[src/rtl/prefix_tree_pipelined_64b.sv]
// Pipelined Kogge-Stone group-generate network for a WIDTH-bit parallel-prefix adder.
// Bit 0 is the carry-in slot; a register follows every REG_EVERY prefix levels and the last level.
module prefix_tree_pipelined_64b #(
  parameter int WIDTH     = 64,
  parameter int REG_EVERY = 2
) (
  input  logic             clk_i,
  input  logic             rst_i,
  input  logic             valid_i,
  output logic             ready_o,
  input  logic [WIDTH:0]   prop_i,
  input  logic [WIDTH:0]   gen_i,
  output logic             valid_o,
  input  logic             ready_i,
  output logic [WIDTH:0]   gen_o,
  output logic [WIDTH:0]   prop_o
);

  localparam int LEVELS = $clog2(WIDTH + 1);
  localparam int L      = (LEVELS + REG_EVERY - 1) / REG_EVERY;

  typedef logic [WIDTH:0] vec_t;

  // Stage registers, index 1..L; stage L drives the outputs.
  logic [L:1] v_q;
  vec_t       g_q  [1:L];
  vec_t       p_q  [1:L];
  vec_t       op_q [1:L];

  // Inputs seen by each stage: index 0 is the input port, s is register stage s.
  logic       st_v  [0:L-1];
  vec_t       st_g  [0:L-1];
  vec_t       st_p  [0:L-1];
  vec_t       st_op [0:L-1];

  vec_t       nxt_g [1:L];
  vec_t       nxt_p [1:L];
  logic [L:1] adv;
  vec_t       lg;
  vec_t       lp;

  always_comb begin : stage_sources
    st_v[0]  = valid_i;
    st_g[0]  = gen_i;
    st_p[0]  = prop_i;
    st_op[0] = prop_i;
    for (int s = 1; s < L; s++) begin
      st_v[s]  = v_q[s];
      st_g[s]  = g_q[s];
      st_p[s]  = p_q[s];
      st_op[s] = op_q[s];
    end
  end

  // Each stage applies its slice of levels; level k combines bit i with bit i-2^k,
  // the low 2^k bits pass through (g unchanged, p masked to keep itself).
  always_comb begin : prefix_levels
    // NOTE: every variable written here gets a value on every path first, so no latch is inferred.
    lg = '0;
    lp = '0;
    for (int s = 1; s <= L; s++) begin
      lg = st_g[s-1];
      lp = st_p[s-1];
      for (int k = 0; k < LEVELS; k++) begin
        if (k >= (s - 1) * REG_EVERY && k < s * REG_EVERY) begin
          lg = lg | (lp & (lg << (1 << k)));
          lp = lp & ((lp << (1 << k)) | ((vec_t'(1) << (1 << k)) - vec_t'(1)));
        end
      end
      nxt_g[s] = lg;
      nxt_p[s] = lp;
    end
  end

  // A stage may load when the stage after it moves or when it is empty.
  always_comb begin : advance_chain
    adv    = '0;
    adv[L] = ready_i | ~v_q[L];
    for (int s = L - 1; s >= 1; s--) begin
      adv[s] = adv[s+1] | ~v_q[s];
    end
  end

  assign ready_o = adv[1] & ~rst_i;

  always_ff @(posedge clk_i) begin
    // NOTE: state updates use non-blocking assignments so every stage samples pre-edge values.
    if (rst_i) begin
      v_q <= '0;
      // NOTE: data registers are cleared too, so outputs read as zero straight after reset.
      for (int s = 1; s <= L; s++) begin
        g_q[s]  <= '0;
        p_q[s]  <= '0;
        op_q[s] <= '0;
      end
    end else begin
      for (int s = 1; s <= L; s++) begin
        if (adv[s]) begin
          v_q[s] <= st_v[s-1];
          // Data only moves with a real beat, which keeps idle stages quiet.
          if (st_v[s-1]) begin
            g_q[s]  <= nxt_g[s];
            p_q[s]  <= nxt_p[s];
            op_q[s] <= st_op[s-1];
          end
        end
      end
    end
  end

  assign valid_o = v_q[L];
  assign gen_o   = g_q[L];
  assign prop_o  = op_q[L];

endmodule

[config.mk]
export PLATFORM = ihp-sg13g2
export DESIGN_NAME = prefix_tree_pipelined_64b
export DESIGN_NICKNAME = d
export VERILOG_FILES = /design/src/rtl/prefix_tree_pipelined_64b.sv
export SDC_FILE = /design/constraint.sdc
export NUM_CORES = 1
export LEC_CHECK = 0
export ABC_AREA = 1
export BUFFER_PORTS_ARGS = -buffer_cell sg13g2_buf_4
export CAP_MARGIN = 25
export CORE_MARGIN = 17
export CORE_UTILIZATION = 60
export CTS_BUF_LIST = sg13g2_buf_8 sg13g2_buf_16
export CTS_CLUSTER_SIZE = 6
export DETAILED_ROUTE_END_ITERATION = 12
export HOLD_SLACK_MARGIN = 0.05
export MAX_ROUTING_LAYER = Metal4
export PLACE_DENSITY = 0.83
export RECOVER_POWER = 50
export SLEW_MARGIN = 20
export SYNTH_ARGS = -nofsm -noshare
export SYNTH_HDL_FRONTEND = slang
export SYNTH_SLANG_ARGS = --single-unit
export TNS_END_PERCENT = 100
[constraint.sdc]
create_clock -name clk_i -period 2.4 [get_ports clk_i]
set_clock_uncertainty 0.05 [all_clocks]
set_input_delay 0.24 -clock clk_i [delete_from_list [all_inputs] [get_ports clk_i]]
set_output_delay 0.24 -clock clk_i [all_outputs]
set_load 0.03 [all_outputs]
==> flow_summary_export.csv, run 1 <==
group,metric,value,unit
sta,drv_fanout,1,
clocking,h-tree-depth,4,
floorplanning,coreArea,0.0903,mm²
floorplanning,die_w,337,µm
clocking,clockBufferDepth,3,
place,place_inst,4153,
drt,drc,0,
drt,drtAntennaViolNets,0,
clocking,cts_buffers,123,
cells_and_area,area_growth,21.2,%
sta,hold_viol,0,
synth,synthesis.area,0.0550,mm²
run_status,violations,"max-fanout violations",
cells_and_area,antenna-diode-count,0,
drt,dr_total_vias,23800,
critical_path,end_kind,"flip-flop",
synth,seq_area_frac_synth,0.565,
sta,fin_crit,2.22,ns
grt,grt_max_degree,17,
floorplanning,start_util,0.609,
synth,yosys.area.top_type_share,0.565,
place,dp_slack,0.518,ns
power_and_ir_drop,peakVddDrop,0.0150,V
clocking,cts_tree,"done",
synth,synth_area_leaders,"dfrbpq_1 (57%), nand2_1 (11%), o21ai_1 (8.0%)",
power_and_ir_drop,p_leak,1930,nW
critical_path,critical_path_class,"in -> reg",
min_path,hold_path.class,"in -> reg",
sta,slew-limit-headroom,0.714,
grt,antenna_found_initial,0,
synth,ys_types,24,
place,io_buffers,265,
floorplanning,fp.dieArea,0.113,mm²
sta,fin_crit_sh,0.923,
grt,grt_pass1_vias,24700,
grt,grt_usage,0.187,
floorplanning,rows,79,
floorplanning,nWellTaps,0,
cells_and_area,drive_gt1_frac,0.122,
clocking,clock_sinks,635,
place,post-dp-hpwl,92.1,mm
clocking,clk_latency,0.35,ns
sta,layout_setup_ws,0.184,ns
clocking,cts_resized,0,
sta,fmax,0.451,GHz
floorplanning,die_h,337,µm
floorplanning,ios,266,
critical_path,crit_required,2.58,ns
critical_path,crit_arrival,2.39,ns
synth,yosys.area.top_type,"dfrbpq_1",
place,gp_congestion,0.708,
sta,worst-slew-pin-transition,0.716,ns
clocking,cts_root_buf,"buf_16",
drt,drt-total-wl,118,mm
synth,syn_area_per_cell,16.7,µm²
synth,synth_seq_cells,635,
cells_and_area,instances_no_fill,4351,
drt,drt_iter0_drc,1531,
grt,grt_overflow,0,
cells_and_area,layout.nets,4480,
power_and_ir_drop,power.density,406,mW/mm²
synth,netlist_instances,3291,
sta,rsz0062_at_grt,"no",
drt,wl_per_cell,27.2,µm
sta,finalMaxSlewViolations,0,
drt,drt-vias-per-instance,5.48,
drt,dr.pass1.iters,5,
critical_path,rrSetupSlack,0.35,ns
run_status,outcome,"finished, violations left",
sta,setup-tns-final,0,ns
critical_path,worstPathMaxFanout,8,
grt,grt_pass1_wl,179,mm
synth,yosysWarnings,6,
clocking,path_clk_slew,0.02,ns
sta,setup_viol,0,
job,max-cap-violations,0,
critical_path,cp-start-kind,"primary input",
-- cells by family (layout without fill, tap and decap cells) --
kind of cell	count (synthesis)	after routing	share of synthesized area
simple gates	1432	1432	0.217
flops	635	635	0.565
other cells	1	635	0.000132
buf+inv	567	993	0.109
compound gates	656	656	0.108
-- where the power goes --
group,internal (mW),switching [mW]
registers,14.6,0.147
clock network,7.78,3.45
logic,0.358,0.728
total,22.8,4.32
-- per-layer routing --
| layer | wire length [µm] | global-route usage | vias to the layer above |
|---|---|---|---|
| Metal4 | 5440 | 0.00687 | 0 |
| Metal5 | 0 | - | - |
| Metal2 | 57900 | 0.313 | 10700 |
| Metal3 | 54900 | 0.230 | 746 |
| Metal1 | - | - | 12400 |
-- per-stage QoR --
| step | utilization | hold WS [ns] | cell area (µm²) | power, mW |
|---|---|---|---|---|
| 3_5_place_dp | 0.675 | 0.228 | 61000 | 15.9 |
| 4_1_cts | 0.752 | 0.0601 | 67900 | 27.1 |
| 2_1_floorplan | - | 0.215 | 59600 | 15.6 |
| 3_3_place_gp | 0.675 | 0.225 | 61000 | 15.8 |
| 6_report | 0.739 | 0.105 | 66700 | 27.1 |
| 5_1_grt | 0.739 | 0.0661 | 66700 | 27.6 |
-- critical path: stages --
cell and delay (ns):
dlygate4sd3_1 0.37, buf_1 0.12, nor2_1 0.11, nand4_1 0.15, a21oi_1 0.58, buf_2 0.29, buf_2 0.16, buf_1 0.24
nand2_2 0.08, nand2_1 0.05
-- Yosys cell counts, drive strengths merged --
cell    number
nand2     1097
dfrbpq     635
o21ai      485
buf        296
inv        271
nand3      210
a21oi      167
nor2        69
nand2b      38
nor2b       15
a21o         4
nand4        1
nor3         1
or2          1
tiehi        1
-- area by class of cell --
class | count | area [µm²]
flip-flops and latches | 635 | 31100
tie cells | 635 | 4610
inverters | 271 | 1480
fillers | 3894 | 23600
clock inverters | 1 | 5.44
repair buffers | 592 | 5910
clock buffers | 129 | 5850
multi-input cells | 2088 | 17700
-- state kept, by name, indices dropped and copies added (netlist names) --
| name | flops |
|---|---|
| g_q | 260 |
| op_q | 260 |
| p_q | 111 |
| v_q | 4 |
-- timing repair --
action                                  CTS  global route
hold buffers                             68             0
endpoints found under the hold margin    68             0
setup buffers                             0             0
endpoints found under the setup margin    0             0
-- layout by cell type, fill, tap and decap left out, drive strengths merged, types with 15 or more instances in the layout --
cell	n
a21oi	167
buf	653
dfrbpq	635
dlygate4sd3	68
inv	272
nand2	1097
nand2b	38
nand3	210
nor2	69
nor2b	15
o21ai	485
tiehi	635
-- final timing paths --
| path | from | endpoint | cells past startpoint |
|---|---|---|---|
| max reg2reg | v_q[4] | op_q[0][117] | 9 |
| min reg2reg | op_q[0][268] | op_q[0][268] | 2 |
| max | ready_i | op_q[0][117] | 10 |
| min | prop_i[40] | op_q[0][105] | 3 |
(Power assumes the default switching activity.)
==> run 2, diff against run 1 <==
Settings changed: CORE_MARGIN 17 to 35, CTS_CLUSTER_DIAMETER set to 120.
==> flow_summary_export.csv, run 2 (synthesis results as in run 1) <==
group,metric,value,unit
run_status,outcome,"finished, violations left",
run_status,violations,"max-fanout violations",
sta,fin_crit,2.13,ns
place,post-dp-hpwl,97.4,mm
floorplanning,ios,266,
cells_and_area,layout_commonest_cell,"nand2_1",
drt,drt-total-wl,124,mm
floorplanning,die_h,373,µm
cells_and_area,reg_top3,"g_q (260), op_q (260), p_q (111)",
power_and_ir_drop,power_frac_seq,0.545,
sta,worst-slew-pin-transition,0.326,ns
power_and_ir_drop,power.density,406,mW/mm²
sta,layout_setup_ws,0.266,ns
sta,finalMaxSlewViolations,0,
power_and_ir_drop,p_comb_frac,0.040,
power_and_ir_drop,power.switching,4.33,mW
power_and_ir_drop,power,27.1,mW
power_and_ir_drop,netSwitchingFraction,0.160,
grt,grt_overflow,0,
cells_and_area,fillers,3814,
place,dp_slack,0.552,ns
clocking,cts_root_buf,"buf_16",
critical_path,crit_required,2.11,ns
drt,dr.pass1.iters,4,
floorplanning,coreArea,0.0903,mm²
power_and_ir_drop,p_int,22.8,mW
cells_and_area,layout.nets,4476,
floorplanning,die_w,373,µm
sta,setup_viol,0,
critical_path,crit_arrival,1.84,ns
sta,hold_viol,0,
clocking,path_clk_slew,0.02,ns
sta,slew-limit-headroom,0.870,
grt,grt_pass1_wl,183,mm
power_and_ir_drop,p_leak,1940,nW
drt,drt_iter0_drc,1688,
floorplanning,start_util,0.609,
grt,grt_pass1_vias,24800,
job,max-cap-violations,0,
sta,fmax,0.469,GHz
critical_path,worstPathMaxFanout,8,
critical_path,cp-start-kind,"primary input",
power_and_ir_drop,clock_power_share,0.415,
floorplanning,nWellTaps,0,
clocking,h-tree-depth,4,
drt,drt-vias-per-instance,5.55,
clocking,clock_sinks,635,
cells_and_area,multi_input_area,0.0178,mm²
power_and_ir_drop,peakVddDrop,0.0330,V
cells_and_area,final_cell_mix,"nand2_1 (837), dfrbpq_1 (635), tiehi (635)",
floorplanning,rows,79,
sta,fin_crit_sh,0.889,
sta,drv_fanout,1,
cells_and_area,area_growth,21.2,%
grt,grt_max_degree,17,
sta,rsz0062_at_grt,"no",
clocking,cts_tree,"done",
clocking,clk_latency,0.35,ns
cells_and_area,seqCellArea,0.0311,mm²
drt,dr_total_vias,24100,
place,io_buffers,265,
clocking,cts_buffers,123,
critical_path,end_kind,"output pin",
cells_and_area,drive_gt1_frac,0.122,
drt,drtAntennaViolNets,0,
grt,grt_usage,0.157,
clocking,clockBufferDepth,3,
min_path,hold_path.class,"in -> reg",
critical_path,critical_path_class,"in -> out",
sta,setup-tns-final,0,ns
drt,wl_per_cell,28.5,µm
grt,antenna_found_initial,0,
drt,drc,0,
cells_and_area,antenna-diode-count,0,
place,gp_congestion,0.687,
floorplanning,fp.dieArea,0.139,mm²
-- run 2: cell count changes in the layout (fill, tap and decap cells not counted) --
cell           change
dlygate4sd3_1      -3
buf_1             +13
nand2_1           -12
nand2_2           +12
buf_4              +2
inv_1              +1
inv_4              +1
buf_2             -16
inv_2              -2
-- run 2: metal layers --
metal / vias up / wire, µm / global-route usage
Metal2: 11000 / 61600 / 0.271
Metal1: 12400 / - / -
Metal3: 752 / 56400 / 0.189
Metal5: - / 0 / -
Metal4: 0 / 5780 / 0.00371
-- run 2: what timing repair did --
action	4_1_cts	5_1_grt
resized for setup	0	0
hold endpoints to repair	65	0
setup buffers	0	0
hold buffers	65	0
-- run 2: worst max-delay path, cell delays in order --
cell and delay (ns):
dlygate4sd3_1 0.38, buf_4 0.09, buf_1 0.13, nor2_1 0.10, buf_1 0.28, buf_1 0.27
buf_1 0.20, buf_4 0.15
-- run 2: area by class of cell --
class	instances	share of cell area
flip-flops and latches	635	0.467
multi-input cells	2088	0.267
clock buffers	129	0.0878
repair buffers	588	0.0875
tie cells	635	0.0691
inverters	271	0.0222
clock inverters	1	0.0000816
-- run 2: stage by stage --
step                std cells  instance area, µm²   util  hold WS (ns)
global placement         4152               60900  0.675         0.224
detailed placement       4152               60900  0.675         0.228
global route             4347               66700  0.738        0.0678
CTS                      4347               67800  0.751        0.0509
floorplan                3925               59600      -         0.215
finish                   4347               66700  0.738         0.108
-- run 2: final timing paths --
kind,depth (start not counted),end,startpoint,slack [ns]
worst min-delay path,4,v_q[4],ready_i,0.11
worst min register to register,2,op_q[0][301],op_q[0][301],0.23
worst max-delay path,8,ready_o,rst_i,0.27
worst max register to register,9,op_q[0][152],v_q[3],0.44
-- run 2: power by group through the flow --
stage | clock network [mW] | registers [mW] | logic, mW
detailed placement | 0 | 14.9 | 0.972
floorplan | 0 | 14.8 | 0.759
global route | 11.6 | 14.8 | 1.19
CTS | 11.2 | 14.8 | 1.05
finish | 11.2 | 14.8 | 1.08
global placement | 0 | 14.9 | 0.957
==> run 3, diff against run 2 <==
Settings changed: CORE_MARGIN 35 to 18, CORE_UTILIZATION 60 to 50, PLACE_DENSITY 0.83 to 0.74.
==> flow_summary_export.csv, run 3 (synthesis results as in run 1) <==
group,metric,value,unit
run_status,outcome,"finished, violations left",
run_status,violations,"max-fanout violations",
sta,worst-slew-pin-transition,0.714,ns
critical_path,worstPathMaxFanout,8,
floorplanning,die_w,368,µm
floorplanning,fp.dieArea,0.135,mm²
floorplanning,rows,87,
sta,slew-limit-headroom,0.715,
drt,dr_total_vias,23300,
drt,drtAntennaViolNets,0,
critical_path,worstReg2RegEnd,"p_q[0][118]",
critical_path,rrSetupSlack,0.40,ns
drt,wl_per_cell,27.0,µm
clocking,cts_root_buf,"buf_16",
clocking,h-tree-depth,4,
cells_and_area,antenna-diode-count,0,
grt,grt_overflow,0,
sta,drv_fanout,1,
clocking,clock_sinks,635,
drt,drt-vias-per-instance,5.36,
clocking,clk_latency,0.35,ns
place,place_inst,4143,
power_and_ir_drop,p_leak,3040,nW
sta,setup-tns-final,0,ns
clocking,clockBufferDepth,3,
sta,finalMaxSlewViolations,0,
clocking,path_clk_slew,0.02,ns
place,place_area,0.0609,mm²
floorplanning,nWellTaps,0,
cells_and_area,finalInstanceArea,0.0666,mm²
drt,drt-total-wl,117,mm
sta,setup_viol,0,
sta,hold_viol,0,
grt,grt_max_degree,17,
floorplanning,coreArea,0.109,mm²
cells_and_area,area_growth,21.1,%
critical_path,crit_arrival,2.25,ns
clocking,post_cts.repair.setup_buffers,0,
min_path,hold_path.class,"in -> reg",
critical_path,r2r_cells,8,
sta,fmax,0.482,GHz
job,max-cap-violations,0,
cells_and_area,instances_no_fill,4343,
cells_and_area,drive_gt1_frac,0.119,
drt,drt_iter0_drc,1181,
critical_path,cp-start-kind,"primary input",
cells_and_area,layout.nets,4471,
sta,fin_crit_sh,0.865,
floorplanning,die_h,368,µm
critical_path,crit_required,2.58,ns
critical_path,r2r-start,"v_q[4]",
power_and_ir_drop,peakVddDrop,0.0105,V
clocking,cts_tree,"done",
place,io_buffers,265,
grt,antenna_found_initial,1,
floorplanning,ios,266,
grt,grt_pass1_vias,24700,
floorplanning,start_util,0.505,
critical_path,crit_end,"g_q[0][253]",
drt,drc,0,
critical_path,cp-startpoint,"rst_i",
sta,fin_crit,2.08,ns
critical_path,end_kind,"flip-flop",
clocking,cts_buffers,124,
place,gp_congestion,0.661,
cells_and_area,reg_top3,"g_q (260), op_q (260), p_q (111)",
power_and_ir_drop,power.density,406,mW/mm²
place,post-dp-hpwl,94.5,mm
grt,grt_usage,0.155,
cells_and_area,layout_commonest_cell,"nand2_1",
clocking,cts_resized,0,
drt,dr.pass1.iters,5,
sta,rsz0062_at_grt,"no",
cells_and_area,final_cell_mix,"nand2_1 (855), dfrbpq_1 (635), tiehi (635)",
grt,grt_pass1_wl,176,mm
critical_path,critical_path_class,"in -> reg",
==> run 3: cell count changes in the layout (fill, tap and decap cells not counted) <==
| cell | delta |
|---|---|
| buf_1 | -12 |
| buf_2 | +1 |
| buf_8 | +2 |
| dlygate4sd3_1 | +3 |
| inv_2 | +2 |
| nand2_1 | +18 |
| nand2_2 | -18 |
==> run 3: power by group <==
part / switching [mW] / internal, mW / total, mW
registers: 0.145 / 14.6 / 14.8
clock network: 3.44 / 7.78 / 11.2
logic: 0.709 / 0.356 / 1.07
==> run 3: final cells by class <==
cell class | count | area, µm²
Timing Repair Buffer | 582 | 5860
Multi-Input combinational cell | 2088 | 17700
Tie cell | 635 | 4610
Clock buffer | 129 | 5850
Sequential cell | 635 | 31100
Fill cell | 5623 | 42300
Inverter | 271 | 1480
Clock inverter | 3 | 23.6
==> run 3: metal layers <==
metal   vias up  GRT usage  wire length [µm]
Metal1    12400          -                 -
Metal2    10400      0.265             59100
Metal3      507      0.188             54300
Metal4        0    0.00251              3820
Metal5        -          -                 0
==> run 3: worst min-delay path by stage <==
stage	start	end	slack (ns)	cells after the start
after floorplan	op_q[0][294]	op_q[0][294]	0.21	2
after global placement	op_q[0][100]	op_q[0][100]	0.23	2
after detailed placement	op_q[0][170]	op_q[0][235]	0.23	2
after CTS	prop_i[42]	op_q[0][107]	0.05	3
after global routing	prop_i[42]	op_q[0][107]	0.06	3
final	prop_i[42]	op_q[0][107]	0.10	3
==> run 3: metrics by stage <==
stage	hold slack [ns]	worst slack [ns]	util	power (mW)
2_1_floorplan	0.215	1.24	-	15.6
3_3_place_gp	0.226	0.636	0.559	15.8
3_5_place_dp	0.227	0.581	0.559	15.9
4_1_cts	0.0506	0.479	0.623	27.1
5_1_grt	0.0558	0.212	0.612	27.7
6_report	0.102	0.325	0.612	27.1
==> run 3: worst max-delay path, stage by stage <==
cell	delay [ns]
dlygate4sd3_1	0.36
buf_1	0.11
buf_1	0.15
inv_1	0.11
nand3_1	0.27
inv_1	0.33
buf_1	0.24
buf_1	0.22
nand3_1	0.15
nand2_1	0.06
==> run 3: repair_timing <==
| item | CTS | global route |
|---|---|---|
| hold buffers | 68 | 0 |
| endpoints found under the hold margin | 68 | 0 |
| endpoints found under the setup margin | 0 | 0 |
